<file path="config.mk">
export PLATFORM = asap7
export DESIGN_NAME = i2c_cmd_sequencer
export DESIGN_NICKNAME = d
export VERILOG_FILES = /design/src/rtl/i2c_cmd_sequencer.sv
export SDC_FILE = /design/constraint.sdc
export NUM_CORES = 1
export LEC_CHECK = 0
export BUFFER_PORTS_ARGS = -buffer_cell BUFx2_ASAP7_75t_R
export CAP_MARGIN = 20
export CORE_MARGIN = 1
export CORE_UTILIZATION = 35
export CORNER = TC
export CTS_BUF_LIST = BUFx8_ASAP7_75t_R BUFx16f_ASAP7_75t_R
export CTS_CLUSTER_SIZE = 25
export DETAILED_ROUTE_END_ITERATION = 8
export MAX_ROUTING_LAYER = M5
export PLACE_DENSITY = 0.62
export REMOVE_ABC_BUFFERS = 1
export SETUP_SLACK_MARGIN = 10.0
export SLEW_MARGIN = 20
export SYNTH_ARGS = -nofsm -noshare
export SYNTH_HDL_FRONTEND = slang
export SYNTH_SLANG_ARGS = --single-unit
export TNS_END_PERCENT = 20
</file>
<file path="constraint.sdc">
# times in ps, capacitances in fF
create_clock -name i_clk -period 510 [get_ports i_clk]
set_input_delay 51 -clock i_clk [delete_from_list [all_inputs] [get_ports i_clk]]
set_output_delay 51 -clock i_clk [all_outputs]
set_load 0.5 [all_outputs]
</file>
<file path="src/rtl/i2c_cmd_sequencer.sv">
// i2c_cmd_sequencer: I2C-master write sequencer for codec bring-up.
// For each of NUM_CMDS table words, issues START, {DEV_ADDR,W}, data-hi,
// data-lo, STOP. Each quarter of an SCL bit lasts CLK_DIV clocks.
//
// Ports:
//   i_clk, i_rst      clock, asynchronous active-high reset
//   i_start           run request (level), honoured only in IDLE/DONE/ERR
//   i_cmd_data[15:0]  table word for o_cmd_idx (combinational external ROM)
//   i_sdat            SDA pad readback
//   o_cmd_idx[7:0]    current command index
//   o_sclk, o_sdat    SCL drive, SDA drive value
//   o_oen             1 = master drives SDA, 0 = released (ACK slot)
//   o_busy            high from START through the last STOP
//   o_finished        all commands sent
//   o_error           NACK retries exhausted
//   o_state[2:0]      FSM state
//
// Optional feature macro: ACK_CHECK_EN. When defined, a 1 sampled in an ACK
// slot is a NACK: the frame is stopped and the command retried up to
// MAX_RETRY attempts in total, then the FSM parks in ERR. When undefined,
// i_sdat is ignored and ERR is unreachable.
module i2c_cmd_sequencer #(
    parameter int unsigned NUM_CMDS  = 10,
    parameter int unsigned CLK_DIV   = 4,
    parameter logic [6:0]  DEV_ADDR  = 7'h1A,
    parameter int unsigned MAX_RETRY = 3
) (
    input  logic        i_clk,
    input  logic        i_rst,
    input  logic        i_start,
    input  logic [15:0] i_cmd_data,
    input  logic        i_sdat,
    output logic [7:0]  o_cmd_idx,
    output logic        o_sclk,
    output logic        o_sdat,
    output logic        o_oen,
    output logic        o_busy,
    output logic        o_finished,
    output logic        o_error,
    output logic [2:0]  o_state
);

    localparam int unsigned DIV_W   = (CLK_DIV > 1) ? $clog2(CLK_DIV) : 1;
    localparam int unsigned SHIFT_W = 24;
    localparam logic [DIV_W-1:0] DIV_LAST   = DIV_W'(CLK_DIV - 1);
    localparam logic [7:0]       IDX_LAST   = 8'(NUM_CMDS - 1);
    localparam logic [7:0]       RETRY_LAST = 8'(MAX_RETRY - 1);

    typedef enum logic [2:0] {
        IDLE  = 3'd0,
        START = 3'd1,
        SHIFT = 3'd2,
        ACK   = 3'd3,
        STOP  = 3'd4,
        DONE  = 3'd5,
        ERR   = 3'd6
    } state_t;

    state_t               state, state_n;
    logic [DIV_W-1:0]     div, div_n;
    logic [1:0]           qtr, qtr_n;
    logic [2:0]           bit_idx, bit_idx_n;
    logic [1:0]           byte_idx, byte_idx_n;
    logic [SHIFT_W-1:0]   shift, shift_n;
    logic [7:0]           retry, retry_n;
    logic                 nack, nack_n;
    logic [7:0]           cmd_idx_n;
    logic                 finished_n, error_n, busy_n;
    logic                 sclk_n, sdat_n, oen_n;
    logic                 tick;
    logic                 ack_sample;

`ifdef ACK_CHECK_EN
    assign ack_sample = i_sdat;
`else
    logic unused_sdat;
    assign unused_sdat = i_sdat;
    assign ack_sample  = 1'b0;
`endif

    assign o_state = state;

    // State, counters and registered pad/status outputs
    always_ff @(posedge i_clk or posedge i_rst) begin
        if (i_rst) begin
            state      <= IDLE;
            div        <= '0;
            qtr        <= '0;
            bit_idx    <= '0;
            byte_idx   <= '0;
            shift      <= '0;
            retry      <= '0;
            nack       <= 1'b0;
            o_cmd_idx  <= '0;
            o_finished <= 1'b0;
            o_error    <= 1'b0;
            o_busy     <= 1'b0;
            o_sclk     <= 1'b1;
            o_sdat     <= 1'b1;
            o_oen      <= 1'b1;
        end else begin
            state      <= state_n;
            div        <= div_n;
            qtr        <= qtr_n;
            bit_idx    <= bit_idx_n;
            byte_idx   <= byte_idx_n;
            shift      <= shift_n;
            retry      <= retry_n;
            nack       <= nack_n;
            o_cmd_idx  <= cmd_idx_n;
            o_finished <= finished_n;
            o_error    <= error_n;
            o_busy     <= busy_n;
            o_sclk     <= sclk_n;
            o_sdat     <= sdat_n;
            o_oen      <= oen_n;
        end
    end

    // Next-state logic; pad outputs are decoded from the next state so they
    // line up with the state register instead of lagging a cycle.
    always_comb begin
        state_n    = state;
        div_n      = '0;
        qtr_n      = qtr;
        bit_idx_n  = bit_idx;
        byte_idx_n = byte_idx;
        shift_n    = shift;
        retry_n    = retry;
        nack_n     = nack;
        cmd_idx_n  = o_cmd_idx;
        finished_n = o_finished;
        error_n    = o_error;
        tick       = (div == DIV_LAST);

        if (state inside {START, SHIFT, ACK, STOP}) begin
            div_n = tick ? '0 : DIV_W'(div + 1'b1);
        end

        case (state)
            IDLE, DONE, ERR: begin
                if (i_start) begin
                    state_n    = START;
                    qtr_n      = '0;
                    bit_idx_n  = 3'd7;
                    byte_idx_n = '0;
                    retry_n    = '0;
                    nack_n     = 1'b0;
                    cmd_idx_n  = '0;
                    finished_n = 1'b0;
                    error_n    = 1'b0;
                end
            end
            START: begin
                if (tick) begin
                    if (qtr == 2'd0) begin
                        // Latched after q0 so the ROM has seen the new index.
                        qtr_n   = 2'd1;
                        shift_n = {DEV_ADDR, 1'b0, i_cmd_data};
                    end else begin
                        qtr_n   = '0;
                        state_n = SHIFT;
                    end
                end
            end
            SHIFT: begin
                if (tick) begin
                    if (qtr == 2'd3) begin
                        qtr_n   = '0;
                        shift_n = {shift[SHIFT_W-2:0], 1'b0};
                        if (bit_idx == 3'd0) begin
                            state_n = ACK;
                        end else begin
                            bit_idx_n = bit_idx - 3'd1;
                        end
                    end else begin
                        qtr_n = qtr + 2'd1;
                    end
                end
            end
            ACK: begin
                if (tick) begin
                    if (qtr == 2'd2) begin
                        nack_n = nack | ack_sample;
                    end
                    if (qtr == 2'd3) begin
                        qtr_n = '0;
                        if (nack || byte_idx == 2'd2) begin
                            state_n = STOP;
                        end else begin
                            byte_idx_n = byte_idx + 2'd1;
                            bit_idx_n  = 3'd7;
                            state_n    = SHIFT;
                        end
                    end else begin
                        qtr_n = qtr + 2'd1;
                    end
                end
            end
            STOP: begin
                if (tick) begin
                    if (qtr == 2'd2) begin
                        qtr_n      = '0;
                        bit_idx_n  = 3'd7;
                        byte_idx_n = '0;
                        nack_n     = 1'b0;
                        if (nack) begin
                            if (retry < RETRY_LAST) begin
                                retry_n = retry + 8'd1;
                                state_n = START;
                            end else begin
                                error_n = 1'b1;
                                state_n = ERR;
                            end
                        end else if (o_cmd_idx == IDX_LAST) begin
                            finished_n = 1'b1;
                            state_n    = DONE;
                        end else begin
                            cmd_idx_n = o_cmd_idx + 8'd1;
                            retry_n   = '0;
                            state_n   = START;
                        end
                    end else begin
                        qtr_n = qtr + 2'd1;
                    end
                end
            end
            default: state_n = IDLE;
        endcase

        sclk_n = 1'b1;
        sdat_n = 1'b1;
        oen_n  = 1'b1;
        case (state_n)
            START: sdat_n = (qtr_n == 2'd0);
            SHIFT: begin
                sclk_n = qtr_n[1];
                sdat_n = shift_n[SHIFT_W-1];
            end
            ACK: begin
                sclk_n = qtr_n[1];
                oen_n  = 1'b0;
            end
            STOP: begin
                sclk_n = (qtr_n != 2'd0);
                sdat_n = (qtr_n == 2'd2);
            end
            default: ;
        endcase
        busy_n = state_n inside {START, SHIFT, ACK, STOP};
    end

endmodule

</file>
<file path="asap7_excerpts/config.mk">
# Excerpt of asap7/config.mk
# The design's config.mk overrides what is set with ?=.
export DONT_USE_CELLS          = *x1p*_ASAP7* *xp*_ASAP7*
export DONT_USE_CELLS          += SDF* ICG*
export PLACE_DENSITY ?= 0.60
export MIN_ROUTING_LAYER       ?= M2
export MIN_CLK_ROUTING_LAYER   ?= M4
export MAX_ROUTING_LAYER       ?= M7
</file>
<file path="asap7_excerpts/tech.lef">
# Excerpt of asap7/lef/asap7_tech_1x_201209.lef
LAYER M2
  TYPE ROUTING ;
  DIRECTION HORIZONTAL ;
  WIDTH 0.018 ;
  PITCH 0.045 0.036 ;
END M2
LAYER M3
  TYPE ROUTING ;
  DIRECTION VERTICAL ;
  PITCH 0.036 ;
  WIDTH 0.018 ;
END M3
LAYER M4
  TYPE ROUTING ;
  DIRECTION HORIZONTAL ;
  PITCH 0.048 ;
  WIDTH 0.024 ;
END M4
LAYER M5
  TYPE ROUTING ;
  DIRECTION VERTICAL ;
  PITCH 0.048 ;
  WIDTH 0.024 ;
END M5
LAYER M6
  TYPE ROUTING ;
  DIRECTION HORIZONTAL ;
  PITCH 0.064 ;
  WIDTH 0.032 ;
END M6
LAYER M7
  TYPE ROUTING ;
  DIRECTION VERTICAL ;
  PITCH 0.064 ;
  WIDTH 0.032 ;
  TYPE ROUTING ;
  DIRECTION VERTICAL ;
END M7
# Excerpt of asap7/lef/asap7sc7p5t_28_R_1x_220121a.lef
SITE asap7sc7p5t
  CLASS CORE ;
  SIZE 0.054 BY 0.270 ;
END asap7sc7p5t
</file>
<file path="asap7_excerpts/setRC.tcl">
# Excerpt of asap7/setRC.tcl
# Resistance in kohm and capacitance in fF, per um of wire. Final timing uses extracted values instead.
set_layer_rc -layer M2 -resistance 4.62311E-02 -capacitance 1.84542E-01
set_layer_rc -layer M3 -resistance 3.63251E-02 -capacitance 1.53955E-01
set_layer_rc -layer M4 -resistance 2.03083E-02 -capacitance 1.89434E-01
set_layer_rc -layer M5 -resistance 1.93005E-02 -capacitance 1.71593E-01
set_layer_rc -layer M6 -resistance 1.18619E-02 -capacitance 1.76146E-01
set_layer_rc -layer M7 -resistance 1.25311E-02 -capacitance 1.47030E-01
set_wire_rc -signal -resistance 3.23151E-02 -capacitance 1.73323E-01
set_wire_rc -clock -resistance 5.13971E-02 -capacitance 1.44549E-01
</file>
<file path="asap7_excerpts/cells.lib">
/* Excerpt of the cell library that the flow read, with its values unchanged. Cells: for some kinds
   of gate, the type with the most instances after synthesis of the first run. Some cells of the
   worst setup path after synthesis of the first run are included. Some of that path's arcs have
   their delay table, with only the index points near the path's slews and loads. Where several
   tables fit an arc's edges, the slowest sets its delay; tables that set no delay on this path are
   left out. All files have the units and conditions of the first. Everything else is left out. */
/* asap7/lib/NLDM/asap7sc7p5t_AO_RVT_TT_nldm_211120.lib.gz */
library (asap7sc7p5t_AO_RVT_TT_nldm_211120) {
  delay_model : table_lookup;
  capacitive_load_unit (1,ff);
  leakage_power_unit : "1pW";
  time_unit : "1ps";
  voltage_unit : "1V";
  nom_temperature : 25;
  nom_voltage : 0.7;
  operating_conditions (PVT_0P7V_25C) {
    process : 1;
    temperature : 25;
    voltage : 0.7;
  }
  lu_table_template (delay_template_7x7_x1) {
    variable_1 : input_net_transition;
    variable_2 : total_output_net_capacitance;
  }
  cell (AOI21x1_ASAP7_75t_R) {
    area : 0.11664;
    pin (Y) {
      direction : output;
      function : "(!A1 * !B) + (!A2 * !B)";
      timing () {
        related_pin : "B";
        timing_sense : negative_unate;
        timing_type : combinational;
        when : "(A1 * !A2)";
        cell_rise (delay_template_7x7_x1) {
          index_1 ("5, 10, 20");
          index_2 ("0.36, 0.72, 1.44");
          values ( \
            "8.80199, 10.2761, 13.1697", \
            "10.3047, 11.7541, 14.7002", \
            "13.0771, 14.8806, 17.9231" \
          );
        }
      }
    }
    pin (A1) {
      direction : input;
      capacitance : 1.11252;
      rise_capacitance : 1.09883;
      fall_capacitance : 1.11252;
    }
    pin (A2) {
      direction : input;
      capacitance : 0.963289;
      rise_capacitance : 0.963289;
      fall_capacitance : 0.962465;
    }
    pin (B) {
      direction : input;
      capacitance : 1.13437;
      rise_capacitance : 1.13437;
      fall_capacitance : 1.1324;
    }
  }
}
/* asap7/lib/NLDM/asap7sc7p5t_INVBUF_RVT_TT_nldm_220122.lib.gz */
library (asap7sc7p5t_INVBUF_RVT_TT_nldm_211120) {
  lu_table_template (delay_template_7x7_x1) {
    variable_1 : input_net_transition;
    variable_2 : total_output_net_capacitance;
  }
  cell (BUFx3_ASAP7_75t_R) {
    area : 0.08748;
    pin (Y) {
      direction : output;
      function : "A";
      timing () {
        related_pin : "A";
        timing_sense : positive_unate;
        timing_type : combinational;
        cell_rise (delay_template_7x7_x1) {
          index_1 ("10, 20");
          index_2 ("5.76, 11.52");
          values ( \
            "23.7218, 31.6066", \
            "26.961, 34.7612" \
          );
        }
      }
    }
    pin (A) {
      direction : input;
      capacitance : 0.62959;
      rise_capacitance : 0.62959;
      fall_capacitance : 0.629566;
    }
  }
  cell (INVx1_ASAP7_75t_R) {
    area : 0.04374;
    leakage_power () {
      value : 51.1588;
    }
    pin (Y) {
      direction : output;
      function : "!A";
    }
    pin (A) {
      direction : input;
      capacitance : 0.619928;
      rise_capacitance : 0.619928;
      fall_capacitance : 0.619647;
    }
  }
  cell (INVx2_ASAP7_75t_R) {
    area : 0.05832;
    pin (Y) {
      direction : output;
      function : "!A";
      timing () {
        related_pin : "A";
        timing_sense : negative_unate;
        timing_type : combinational;
        cell_rise (delay_template_7x7_x1) {
          index_1 ("20, 40, 80");
          index_2 ("2.88, 5.76");
          values ( \
            "14.8192, 20.7805", \
            "20.0835, 27.8112", \
            "27.2426, 38.1003" \
          );
        }
      }
    }
    pin (A) {
      direction : input;
      capacitance : 1.19281;
      rise_capacitance : 1.19281;
      fall_capacitance : 1.19161;
    }
  }
}
/* asap7/lib/NLDM/asap7sc7p5t_OA_RVT_TT_nldm_211120.lib.gz */
library (asap7sc7p5t_OA_RVT_TT_nldm_211120) {
  lu_table_template (delay_template_7x7_x1) {
    variable_1 : input_net_transition;
    variable_2 : total_output_net_capacitance;
  }
  cell (OA211x2_ASAP7_75t_R) {
    area : 0.11664;
    pin (Y) {
      direction : output;
      function : "(A1 * B * C) + (A2 * B * C)";
      timing () {
        related_pin : "B";
        timing_sense : positive_unate;
        timing_type : combinational;
        when : "(A1 * A2 * C)";
        cell_fall (delay_template_7x7_x1) {
          index_1 ("10, 20");
          index_2 ("1.44, 2.88");
          values ( \
            "36.8354, 40.8781", \
            "40.1358, 44.159" \
          );
        }
      }
    }
    pin (A1) {
      direction : input;
      capacitance : 0.488092;
      rise_capacitance : 0.483123;
      fall_capacitance : 0.488092;
    }
    pin (A2) {
      direction : input;
      capacitance : 0.516908;
      rise_capacitance : 0.516651;
      fall_capacitance : 0.516908;
    }
    pin (B) {
      direction : input;
      capacitance : 0.393812;
      rise_capacitance : 0.393812;
      fall_capacitance : 0.387549;
    }
    pin (C) {
      direction : input;
      capacitance : 0.404454;
      rise_capacitance : 0.404454;
      fall_capacitance : 0.395856;
    }
  }
}
/* asap7/lib/NLDM/asap7sc7p5t_SEQ_RVT_TT_nldm_220123.lib */
library (asap7sc7p5t_SEQ_RVT_TT_nldm_220123) {
  lu_table_template (delay_template_7x7) {
    variable_1 : input_net_transition;
    variable_2 : total_output_net_capacitance;
  }
  cell (DFFASRHQNx1_ASAP7_75t_R) {
    area : 0.37908;
    leakage_power () {
      value : 288.555;
    }
    pin (QN) {
      direction : output;
      function : "IQN";
      timing () {
        related_pin : "CLK";
        timing_sense : non_unate;
        timing_type : rising_edge;
        cell_fall (delay_template_7x7) {
          index_1 ("5, 10");
          index_2 ("2.88, 5.76");
          values ( \
            "67.2161, 80.6453", \
            "68.9454, 82.3745" \
          );
        }
      }
    }
    pin (CLK) {
      direction : input;
      capacitance : 0.462899;
      rise_capacitance : 0.462899;
      fall_capacitance : 0.461096;
    }
    pin (D) {
      direction : input;
      capacitance : 0.561679;
      rise_capacitance : 0.561679;
      fall_capacitance : 0.558755;
    }
    pin (RESETN) {
      direction : input;
      capacitance : 0.73979;
      rise_capacitance : 0.73979;
      fall_capacitance : 0.737324;
    }
    pin (SETN) {
      direction : input;
      capacitance : 1.07945;
      rise_capacitance : 1.07724;
      fall_capacitance : 1.07945;
    }
    ff (IQN,IQNN) {
      clear : "!SETN";
      clocked_on : "CLK";
      next_state : "!D";
      preset : "!RESETN";
    }
  }
}
/* asap7/lib/NLDM/asap7sc7p5t_SIMPLE_RVT_TT_nldm_211120.lib.gz */
library (asap7sc7p5t_SIMPLE_RVT_TT_nldm_211120) {
  lu_table_template (delay_template_7x7_x1) {
    variable_1 : input_net_transition;
    variable_2 : total_output_net_capacitance;
  }
  cell (AND2x4_ASAP7_75t_R) {
    area : 0.1458;
    pin (Y) {
      direction : output;
      function : "(A * B)";
      timing () {
        related_pin : "B";
        timing_sense : positive_unate;
        timing_type : combinational;
        cell_rise (delay_template_7x7_x1) {
          index_1 ("20, 40");
          index_2 ("5.76, 11.52");
          values ( \
            "26.9482, 33.2286", \
            "31.9331, 38.3142" \
          );
        }
      }
    }
    pin (A) {
      direction : input;
      capacitance : 1.02282;
      rise_capacitance : 1.02282;
      fall_capacitance : 1.00014;
    }
    pin (B) {
      direction : input;
      capacitance : 0.986417;
      rise_capacitance : 0.98545;
      fall_capacitance : 0.986417;
    }
  }
  cell (NAND2x1_ASAP7_75t_R) {
    area : 0.08748;
    leakage_power () {
      value : 91.2355;
    }
    pin (Y) {
      direction : output;
      function : "(!A) + (!B)";
      timing () {
        related_pin : "B";
        timing_sense : negative_unate;
        timing_type : combinational;
        cell_fall (delay_template_7x7_x1) {
          index_1 ("20, 40, 80");
          index_2 ("0.72, 1.44, 2.88");
          values ( \
            "10.2158, 13.1088, 17.7457", \
            "12.9037, 16.8992, 23.1671", \
            "15.9811, 21.3879, 30.0204" \
          );
        }
      }
    }
    pin (A) {
      direction : input;
      capacitance : 0.990183;
      rise_capacitance : 0.990183;
      fall_capacitance : 0.953971;
    }
    pin (B) {
      direction : input;
      capacitance : 0.990331;
      rise_capacitance : 0.988843;
      fall_capacitance : 0.990331;
    }
  }
}
</file>
-- After elaboration in Yosys (flattened, before gate mapping)
Index checks and enable logic that the tools add are counted.
- reduce and logical (&&, ||, !) cells: 23
- $add $sub $neg: 6
- $lt $le $gt $ge: 1
- equality and inequality tests: 34
- multiplexer cells: 76
- operators with widths (cell ; number):
    24-bit two-way mux ; 4
    8-bit two-way mux ; 10
    3-bit two-way mux ; 23
    24-bit case mux with 2 select lines ; 1
    8-bit case mux with 2 select lines ; 2
    2-bit two-way mux ; 14
    6-bit AND reduction ; 4
    2-bit != test (second input constant) ; 11
    8-bit by 1-bit adder with 8-bit output (second input constant) ; 2
    3-bit case mux with 5 select lines ; 1
    1-bit two-way mux ; 13
    3-bit by 2-bit == test with 1-bit output (second input constant) ; 4
    3-bit == test (second input constant) ; 4
    3-bit case mux with 4 select lines ; 1
    4-bit nonzero test ; 3
    2-bit == test (second input constant) ; 5
    2-bit by 1-bit != test with 1-bit output (second input constant) ; 5
    10-bit AND reduction ; 1
    8-bit by 4-bit == test with 1-bit output (second input constant) ; 1
    8-bit by 2-bit less-than comparator with 1-bit output (second input constant) ; 1
    1-bit case mux with 2 select lines ; 4
    2-bit case mux with 4 select lines ; 1
    7-bit AND reduction ; 1
    2-bit by 1-bit adder with 2-bit output (second input constant) ; 3
    15 further kinds ; 21
- output and inout bits: 17
- register bits after elaboration: 59
- word-level logic and storage cells: 156
- bits of input ports: 20

-- Longest topological paths before layout
Gate-level depths: netlist of the first run.
- depth in word-level cells: 9
- depth in mapped cells: 9
- gate-level depth less buffers: 7

-- Worst setup path after synthesis of the first run
No wires, ideal clock.
- path type: register -> register
- from: reg state[0] (netlist: o_state[0])
- to: reg shift[10]
- clock period less this slack: 316.7 ps
- data required time: 481.5 ps
- stages on the path, launching flop included: 9
- setup slack: 193.3 ps
- arrival time: 288.2 ps
- setup time: 28.5 ps
- path buffers: 1
- path through: DFFASRHQNx1 > INVx2 > AND2x2 > AND4x1 > AND2x4 > BUFx3 > NAND2x1 > OA211x2 > AOI21x1
- cells in the longest elaborated chain, start to end: 3
- elaborated cells on any way between the ends: 9
- classes of those cells: eq/ne: 6; mux: 1; reduce/logical: 2
- RTL lines (element ; RTL line ; source):
    start: declaration ; 59 ; state_t state, state_n;
    start signal: assignment ; 102 ; state <= state_n;
    3-bit by 1-bit == test with 1-bit output / 3-bit by 2-bit == test with 1-bit output (equally long branches) ; 140 ; case (state)
    2-bit by 1-bit != test with 1-bit output (no line) (tied with other cells) ; - ;
    5-bit AND reduction (no line) ; - ;
    end signal: assignment ; 107 ; shift <= shift_n;
    end: declaration ; 64 ; logic [SHIFT_W-1:0] shift, shift_n;
Several ways; a longest one is shown, not always the timed one.
A chain may end at the register's enable or synchronous reset.

-- Final worst setup path of the first run
- from: reg state[0] (netlist: o_state[0])
- to: reg shift[0]
The elaborated chain is that of the path after synthesis.

-- The excerpt's cells in the synthesized netlist of the first run
- cells by type (cell ; number ; area (µm²)):
    DFFASRHQNx1 ; 50 ; 18.954
    INVx1 ; 31 ; 1.356
    NAND2x1 ; 28 ; 2.449
    AOI21x1 ; 24 ; 2.799
    OA211x2 ; 21 ; 2.449
    AND2x4 ; 4 ; 0.583
    BUFx3 ; 4 ; 0.350
    INVx2 ; 1 ; 0.058
    types not in the excerpt (28) ; 134 ; 13.661
    all cells ; 297 ; 42.661

-- Slew, load and delay along the worst setup path after synthesis of the first run
No wires, ideal clock.
- path type: register -> register
- launch clock arrival: 0.0 ps
- arc by arc (cell ; arc ; edge in and out ; input slew (ps) ; output load (fF) ; cell delay (ps)):
    DFFASRHQNx1 ; CLK -> QN ; rise -> fall ; 0.0 ; 3.91 ; 70.3
    INVx2 ; A -> Y ; fall -> rise ; 44.7 ; 4.97 ; 26.8
    AND2x2 ; A -> Y ; rise -> rise ; 31.6 ; 1.69 ; 26.0
    AND4x1 ; D -> Y ; rise -> rise ; 13.3 ; 2.99 ; 42.6
    AND2x4 ; B -> Y ; rise -> rise ; 34.1 ; 6.19 ; 30.9
    BUFx3 ; A -> Y ; rise -> rise ; 19.2 ; 9.89 ; 32.3
    NAND2x1 ; B -> Y ; rise -> fall ; 32.9 ; 0.39 ; 10.3
    OA211x2 ; B -> Y ; fall -> fall ; 11.6 ; 1.13 ; 36.5
    AOI21x1 ; B -> Y ; fall -> rise ; 14.5 ; 0.56 ; 12.5
- arrival time: 288.2 ps
- data required time: 481.5 ps
- setup slack: 193.3 ps

==> results of run 1 <==
## final cells by class
type	count	area, um^2	share of cell area, %
well taps	80	2.33	4.73
flip-flops and latches	50	19.0	38.5
clock inverters	3	0.248	0.503
multi-input cells	194	20.5	41.5
tie cells	50	2.19	4.44
repair buffers	37	2.73	5.53
clock buffers	5	0.875	1.77
inverters	33	1.52	3.08
## logic make-up after synthesis
kind of cell             after synthesis
XOR/XNOR                               3
AO/OA/AOI/OAI                         95
AND/OR/NAND/NOR                       94
flip-flops                            50
other                                  1
adder cells (fa/ha/maj)                2
buffers and inverters                 52
## placed cells by master (no fill, tap or decap), drive strengths merged, types with 11 or more instances in the layout
| cell type | count |
|---|---|
| AO21 | 16 |
| NAND2 | 28 |
| TIEHI | 50 |
| OA211 | 21 |
| AOI21 | 24 |
| AND3 | 16 |
| AND2 | 13 |
| INV | 36 |
| NOR2 | 11 |
| BUF | 42 |
| DFFASRHQN | 50 |
## power breakdown
group	switching (mW)	internal (mW)	total, mW
sequential	0.00141	0.0830	0.0844
clock	0.0406	0.0363	0.0769
combinational	0.00685	0.00302	0.00990
## per-stage QoR
step                      area, um^2  worst slack (ps)  power [mW]  hold slack (ps)
after floorplan                 43.1               157      0.0926             47.4
after global placement          48.2               121      0.0965             55.5
after detailed placement        48.2               121      0.0966             56.3
after CTS                       49.3               123       0.173             23.3
after global routing            49.3               104       0.177             22.9
final                           49.3               121       0.171             24.2
## final timing paths
check	startpoint	to
min in group asynchronous	i_rst	o_cmd_idx[1]
worst max register to register	o_state[0]	shift[0]
worst min-delay path	i_cmd_data[0]	shift[0]
worst max-delay path	o_state[0]	shift[0]
worst min register to register	o_error	o_error
max in group asynchronous	i_rst	shift[0]
## flip-flops by register name (all words and copies together), names as in the netlist
name / flops
byte_idx: 2
o_sdat: 1
o_sclk: 1
o_finished: 1
bit_idx: 3
o_busy: 1
o_oen: 1
o_error: 1
o_state: 3
o_cmd_idx: 8
div: 2
qtr: 2
shift: 24
## metal layers
metal | GRT usage, % | wire length [um] | up-vias
M7 | - | 0 | -
M6 | - | 0 | 0
M5 | 1.60 | 22 | 0
M4 | 1.33 | 54 | 24
M3 | 11.6 | 385 | 140
M2 | 13.0 | 298 | 1619
M1 | - | - | 1136
## critical path, delay by kind of cell (launching register included)
kind            cells  cell delay (ps)
compound gates      2              146
buf+inv             1               41
flops               1              113
simple gates        2               65
==> impl_metrics.env, run 1 <==
export IMPL_drtAntennaViolNets=0
export IMPL_setup_worst_path_end_class="register"
export IMPL_fin_nets=391
export IMPL_max_cap_viol_count=0
export IMPL_grt_max_degree=28
export IMPL_die_w_um=13.0
export IMPL_ys_warn_count=1
export IMPL_synthSimpleGateAreaFrac_pct=20.6
export IMPL_crit_fanout=19
export IMPL_synth_xor_area_share_pct=1.13
export IMPL_die_area_um2=170
export IMPL_synth_ff_latch_count=50
export IMPL_finalNonFillerCells=452
export IMPL_synthTopCellsByCount="DFFASRHQNx1, INVx1, NAND2x1, AOI21x1, OA211x2"
export IMPL_reg2reg_slack_ps=121
export IMPL_cp_slowest_stage_delay_ps=113
export IMPL_post_cts_setup_buffers=0
export IMPL_cts_resized=0
export IMPL_cts_htree_levels=2
export IMPL_synth_top_area_share_pct=44.4
export IMPL_route_detailed_drc=0
export IMPL_reg2reg_depth=5
export IMPL_status="finished, final reports clean"
export IMPL_numCtsBuffers=5
export IMPL_root_buffer="BUFx8"
export IMPL_drt_iter0_markers=96
export IMPL_utilization_pct=41.6
export IMPL_yosys_top_cells_area="DFFASRHQNx1, AOI21x1, NAND2x1"
export IMPL_first_pass_iters=3
export IMPL_grt_overflow_total=0
export IMPL_grt_pass1_vias=2824
export IMPL_synth_comb_area_leader="compound AO/OA/AOI/OAI gates"
export IMPL_rsz0062_at_grt="false"
export IMPL_yosys_area_share_adder_pct=0.615
export IMPL_p_leak_nw=40.2
export IMPL_min_path_cells=2
export IMPL_netlist_instances=297
export IMPL_drt_total_wl_um=760
export IMPL_start_util_pct=36.0
export IMPL_crit_required_ps=540
export IMPL_portBuffers=35
export IMPL_postCtsHoldBufs=0
export IMPL_relSlewSlack_pct=36.9
export IMPL_fin_setup_tns_ps=0
export IMPL_grt_pass1_wl_um=1270
export IMPL_critical_path_cell_chain="INVx2, AND2x2, AND4x1, OAI21x1, AO32x1"
export IMPL_gp_congestion=0.549
export IMPL_row_count=40
export IMPL_cellPowerDensity_mw_per_mm2=3470
export IMPL_worst_setup_path_start_kind="register"
export IMPL_clk_latency_ps=50
export IMPL_n_fill_cell=603
export IMPL_peakVddDrop_mv=1.40
export IMPL_cts_tree="done"
export IMPL_hpwl_um=541
export IMPL_cts_sinks=50
export IMPL_fin_crit_sh_pct=76.3
export IMPL_tightest_slew_ps=202
export IMPL_cts_reportedPaths_clkPinSlew_ps=21
export IMPL_synth_cell_area_um2=42.7
export IMPL_synth_compound_area_share_pct=25.6
export IMPL_grt_usage_pct=7.34
export IMPL_avgSynthCellArea_um2=0.144
export IMPL_finalHoldViolations=0
export IMPL_yosys_cell_types_count=36
export IMPL_crit_slowest_cell="DFFASRHQNx1"
export IMPL_clock_skew_ps=3.68
export IMPL_die_h_um=13.0
export IMPL_synth_ff_type="DFFASRHQNx1"
export IMPL_synth_largest_area_cell="DFFASRHQNx1"
export IMPL_area_delta_synth_final_pct=15.6
export IMPL_clock_path_buffers=2
export IMPL_setup_viol=0
export IMPL_synth_most_common_cell="DFFASRHQNx1"
export IMPL_dpl_cell_count=444
export IMPL_diodes=0
export IMPL_crit_type="register to register"
export IMPL_routedWlPerCell_um=1.68
export IMPL_ys_seq_area_share_pct=44.4
export IMPL_io_pins=37
export IMPL_drv_slew=0
export IMPL_drive_gt1_share_pct=26.6
export IMPL_viasPerCell=6.46
export IMPL_dr_total_vias=2919
export IMPL_core_um2=118
export IMPL_cp_data_arrival_time_ps=420
export IMPL_period_needed_ps=389
export IMPL_fmax_mhz=2570
export IMPL_hp_class="primary input to register"
export IMPL_synthArstFlopShare_pct=100
No activity file was read; power rests on OpenSTA's default activity.
==> run 2, diff against run 1 <==
- PLACE_DENSITY: 0.62 -> 0.64
- clock period: 510 -> 330 ps (I/O delays scaled with it)
==> run 2 against run 1 <==
- fmax is 23% higher
- sequential power rose by 55%
- via count increased by 3.5%
- die area unchanged
- sequential cell count stayed put
- cell count is 4.4% higher
==> impl_metrics.env, run 2 (synthesized netlist as in run 1, its figures left out) <==
export IMPL_die_h_um=13.0
export IMPL_p_leak_nw=45.7
export IMPL_hold_ws_ps=4.69
export IMPL_max_cap_viol_count=0
export IMPL_core_um2=118
export IMPL_utilization_pct=43.5
export IMPL_tightest_slew_ps=132
export IMPL_largestRegisters="shift (24), o_cmd_idx (8)"
export IMPL_final_area_um2=51.5
export IMPL_swShare_pct=28.0
export IMPL_cp_num_buf_inv=1
export IMPL_multi_input_area_um2=20.8
export IMPL_crit_type="register to register"
export IMPL_switchingPower_mw=0.0733
export IMPL_clk_latency_ps=49
export IMPL_viasPerCell=6.40
export IMPL_status="finished, final reports clean"
export IMPL_root_buffer="BUFx8"
export IMPL_grt_max_degree=29
export IMPL_cp_data_arrival_time_ps=349
export IMPL_gp_congestion=0.534
export IMPL_hpwl_um=545
export IMPL_power_frac_seq_pct=50.0
export IMPL_die_area_um2=170
export IMPL_fin_ws_ps=13.5
export IMPL_clkPwrFrac_pct=44.2
export IMPL_clock_skew_ps=3.10
export IMPL_grt_usage_pct=7.53
export IMPL_drv_slew=0
export IMPL_cp_top_family="simple AND/OR/NAND/NOR gates"
export IMPL_area_delta_synth_final_pct=20.8
export IMPL_crit_slowest_cell="DFFASRHQNx1"
export IMPL_postCtsHoldBufs=0
export IMPL_portBuffers=35
export IMPL_fin_nets=412
export IMPL_setup_viol=0
export IMPL_drt_total_wl_um=791
export IMPL_cts_reportedPaths_clkPinSlew_ps=19
export IMPL_placed_area_um2=49.6
export IMPL_clock_path_buffers=2
export IMPL_period_needed_ps=317
export IMPL_grt_overflow_total=0
export IMPL_routed_wl_m3_um=399
export IMPL_seqCellArea_um2=19.0
export IMPL_grt_pass1_wl_um=1300
export IMPL_drive_gt1_share_pct=31.6
export IMPL_grt_pass1_vias=2852
export IMPL_diodes=0
export IMPL_cp_slowest_stage_delay_ps=71
export IMPL_drt_iter0_markers=55
export IMPL_routed_wl_m4_um=46
export IMPL_cts_htree_levels=2
export IMPL_peakVddDrop_mv=2.96
export IMPL_row_count=40
export IMPL_cts_tree="done"
export IMPL_start_util_pct=36.0
export IMPL_cts_sinks=50
export IMPL_rsz0062_at_grt="true"
export IMPL_crit_fanout=6
export IMPL_largest_register="shift"
export IMPL_power_frac_comb_pct=5.9
export IMPL_fmax_mhz=3160
export IMPL_critical_path_cell_chain="BUFx3, AND2x4, AND2x4, AO32x1, OR4x1, NAND2x1, AO21x1, AO221x1"
export IMPL_numCtsBuffers=5
export IMPL_largest_register_ffs=24
export IMPL_report_power_total_mw=0.261
export IMPL_n_fill_cell=604
export IMPL_cellPowerDensity_mw_per_mm2=5070
export IMPL_dr_total_vias=3022
export IMPL_route_detailed_drc=0
export IMPL_p_int_mw=0.188
export IMPL_crit_required_ps=363
export IMPL_hp_class="primary input to register"
export IMPL_pre_cts_ws_ps=-1.05
export IMPL_io_pins=37
export IMPL_die_w_um=13.0
export IMPL_wirelength_m2_um=322
export IMPL_routedWlPerCell_um=1.68
export IMPL_relSlewSlack_pct=58.7
export IMPL_setup_worst_path_end_class="register"
export IMPL_final_cell_mix="DFFASRHQNx1, TIEHIx1, BUFx2"
export IMPL_worst_path_most_repeated_cell="AND2x4"
export IMPL_worst_setup_path_start_kind="register"
export IMPL_first_pass_iters=3
export IMPL_drtAntennaViolNets=0
export IMPL_finalHoldViolations=0
export IMPL_fin_crit_sh_pct=95.9
==> run 2: routing by layer <==
layer	track usage, %	share of wire, %	up-vias
M7	-	0	-
M6	-	0	0
M5	1.50	2.9	0
M4	1.50	5.8	20
M3	11.9	50	110
M2	13.2	41	1713
M1	-	-	1179
==> run 2: power by group through the flow <==
stage	clock (mW)	sequential, mW	combinational (mW)
4_1_cts	0.117	0.131	0.0154
5_1_grt	0.121	0.131	0.0166
3_5_place_dp	0	0.134	0.0153
3_3_place_gp	0	0.134	0.0152
6_report	0.115	0.131	0.0154
2_1_floorplan	0	0.134	0.00918
==> run 2: metrics by stage <==
step / std cells / setup TNS [ps]
floorplan: 327 / -417
global placement: 459 / 0
detailed placement: 459 / -1.88
CTS: 467 / 0
global route: 472 / 0
finish: 472 / 0
==> run 2: layout make-up <==
class | instances | area share [%]
tap | 80 | 4.53
inverter | 33 | 2.97
multi-input combinational | 195 | 40.3
sequential | 50 | 36.8
timing repair buffer | 57 | 9.14
tie | 50 | 4.24
clock inverter | 2 | 0.339
clock buffer | 5 | 1.70
==> run 2: path summary, 6_finish.rpt <==
| check | slack (ps) | end | startpoint | depth (start not counted) |
|---|---|---|---|---|
| worst max register to register | 13 | o_sdat | o_state[1] | 8 |
| min in group asynchronous | 11 | o_cmd_idx[2] | i_rst | 2 |
| worst max-delay path | 13 | o_sdat | o_state[1] | 8 |
| worst min register to register | 56 | shift[9] | shift[9] | 1 |
| worst min-delay path | 5 | shift[0] | i_cmd_data[0] | 2 |
| max in group asynchronous | 220 | shift[4] | i_rst | 3 |
==> run 2: worst register-to-register path: cells and delay by family, from the launching register on <==
family                 cells  stage delay (ps)
buffers and inverters      1               33
AO/OA/AOI/OAI              3               79
AND/OR/NAND/NOR            4              116
flip-flops                 1               71
==> run 2: repair_timing <==
| item | 4_1_cts | 5_1_grt |
|---|---|---|
| pin swaps | 0 | 3 |
| resized for setup | 1 | 6 |
| gates cloned | 0 | 1 |
| hold endpoints to repair | 0 | 0 |
| endpoints found under the setup margin | 20 | 24 |
| setup buffers | 1 | 4 |
==> run 3, diff against run 2 <==
- CTS_BUF_LIST: BUFx8_ASAP7_75t_R BUFx16f_ASAP7_75t_R -> unset
==> run 3 against run 2 <==
- critical endpoint unchanged
- critical path depth did not move
- global-route usage hardly changed
- clock skew increased by 0.96 ps
- fmax down 0.23%
- critical path type unchanged
- cell area increased by 0.74%
- largest cell class unchanged
- hold slack worse by 4.5 ps
- clock power decreased by 12%
- total power is 5.6% lower
- non-clock buffer count grew 7
- via count rose by 0.56%
==> impl_metrics.env, run 3 (synthesized netlist as in run 1, its figures left out) <==
export IMPL_status="finished, final reports clean"
export IMPL_hpwl_um=545
export IMPL_cp_data_arrival_time_ps=371
export IMPL_route_detailed_drc=0
export IMPL_fin_nets=419
export IMPL_cellPowerDensity_mw_per_mm2=4750
export IMPL_setup_worst_path_end_class="register"
export IMPL_io_pins=37
export IMPL_hold_ws_ps=0.223
export IMPL_worst_setup_path_start_kind="register"
export IMPL_reg2reg_slack_ps=13
export IMPL_pre_cts_ws_ps=-1.05
export IMPL_cts_sinks=50
export IMPL_drive_gt1_share_pct=33.1
export IMPL_routedWlPerCell_um=1.67
export IMPL_peakVddDrop_mv=2.81
export IMPL_grt_pass1_vias=2862
export IMPL_hp_class="primary input to asynchronous set/reset pin"
export IMPL_clock_skew_ps=4.06
export IMPL_crit_slowest_cell="DFFASRHQNx1"
export IMPL_finalHoldViolations=0
export IMPL_diodes=0
export IMPL_first_pass_iters=3
export IMPL_largest_register_ffs=24
export IMPL_clock_path_buffers=2
export IMPL_reg2reg_depth=8
export IMPL_startpoint="o_state[1]"
export IMPL_fin_ws_ps=12.8
export IMPL_die_area_um2=170
export IMPL_p_leak_nw=46.5
export IMPL_root_buffer="BUFx4"
export IMPL_critical_path_cell_chain="BUFx3, AND2x4, AND2x4, AO32x1, OR4x1, OR2x2, AO21x1, AO221x1"
export IMPL_worst_path_most_repeated_cell="AND2x4"
export IMPL_viasPerCell=6.34
export IMPL_grt_max_degree=29
export IMPL_power_frac_seq_pct=52.6
export IMPL_p_int_mw=0.175
export IMPL_period_needed_ps=317
export IMPL_crit_required_ps=384
export IMPL_portBuffers=35
export IMPL_cp_num_buf_inv=1
export IMPL_grt_usage_pct=7.50
export IMPL_largestRegisters="shift (24), o_cmd_idx (8)"
export IMPL_grt_overflow_total=0
export IMPL_swShare_pct=29.0
export IMPL_area_delta_synth_final_pct=21.7
export IMPL_clkPwrFrac_pct=41.0
export IMPL_relSlewSlack_pct=58.7
export IMPL_drv_slew=0
export IMPL_dr_total_vias=3039
export IMPL_clk_latency_ps=58
export IMPL_crit_type="register to register"
export IMPL_rsz0062_at_grt="true"
export IMPL_grt_pass1_wl_um=1300
export IMPL_largest_register="shift"
export IMPL_power_frac_comb_pct=6.4
export IMPL_cp_slowest_stage_delay_ps=71
export IMPL_final_cell_mix="DFFASRHQNx1, TIEHIx1, BUFx2"
export IMPL_cts_htree_levels=2
export IMPL_setup_viol=0
export IMPL_routed_wl_m4_um=47
export IMPL_wirelength_m2_um=324
export IMPL_cp_top_family="simple AND/OR/NAND/NOR gates"
export IMPL_numCtsBuffers=5
export IMPL_crit_fanout=6
export IMPL_die_h_um=13.0
export IMPL_critical_path_cell_count=8
export IMPL_die_w_um=13.0
export IMPL_drtAntennaViolNets=0
export IMPL_drt_total_wl_um=798
export IMPL_r2r_start="o_state[1]"
export IMPL_fmax_mhz=3150
export IMPL_fin_crit_sh_pct=96.1
export IMPL_worstSetupEndpoint="o_sdat"
export IMPL_r2r_end="o_sdat"
export IMPL_max_cap_viol_count=0
export IMPL_drt_iter0_markers=56
export IMPL_gp_congestion=0.534
export IMPL_core_um2=118
export IMPL_cts_tree="done"
export IMPL_row_count=40
export IMPL_switchingPower_mw=0.0714
export IMPL_start_util_pct=36.0
export IMPL_tightest_slew_ps=132
export IMPL_cts_reportedPaths_clkPinSlew_ps=29
export IMPL_routed_wl_m3_um=404
==> run 3: changes by cell type in the layout (fill, tap and decap cells not counted), sizes merged <==
| cell | before | now |
|---|---|---|
| INV | 35 | 34 |
| BUF | 62 | 70 |
==> run 3: how the worst min path moves through the flow <==
stage | start | end | slack, ps | cells past startpoint
2_1_floorplan | i_start | o_error | 29 | 1
3_3_place_gp | o_error | o_error | 55 | 1
3_5_place_dp | o_error | o_error | 56 | 1
4_1_cts | i_rst | o_cmd_idx[2] | 2 | 2
5_1_grt | i_rst | o_cmd_idx[2] | 1 | 2
6_report | i_rst | o_cmd_idx[2] | 0.2 | 2
==> run 3: area by class of cell <==
type | instances | area [um^2]
fill | 596 | 66.5
multi-input combinational | 195 | 20.8
sequential | 50 | 19.0
timing repair buffer | 64 | 5.29
tap | 80 | 2.33
tie | 50 | 2.19
inverter | 33 | 1.53
clock buffer | 6 | 0.714
clock inverter | 1 | 0.117
==> run 3: timing repair <==
item	in CTS	in global routing
gates resized for setup	3	5
endpoints found under the setup margin	20	22
hold buffers	2	0
endpoints found under the hold margin	2	0
cloned	0	1
pin swaps	0	4
setup buffers	3	7
==> run 3: per-stage QoR <==
stage	std cells	power (mW)	TNS (ps)	utilization, %	instance area [um^2]
5_1_grt	479	0.254	0	43.9	51.9
2_1_floorplan	327	0.143	-417	-	43.1
3_5_place_dp	459	0.149	-1.88	41.9	49.6
4_1_cts	471	0.248	0	43.1	51.1
6_report	479	0.247	0	43.9	51.9
3_3_place_gp	459	0.149	0	41.9	49.6
==> run 3: power by group through the flow <==
stage	clock network [mW]	registers, mW	logic [mW]
after floorplan	0	0.134	0.00918
after global placement	0	0.134	0.0152
after detailed placement	0	0.134	0.0153
after CTS	0.102	0.130	0.0158
after global routing	0.107	0.130	0.0170
final	0.101	0.130	0.0157
==> run 3: metal layers <==
layer	GRT usage, %	share of wire [%]	vias up
M7	-	0	-
M6	-	0	0
M5	1.25	2.6	0
M4	1.50	5.9	17
M3	12.0	51	118
M2	13.2	41	1711
M1	-	-	1193
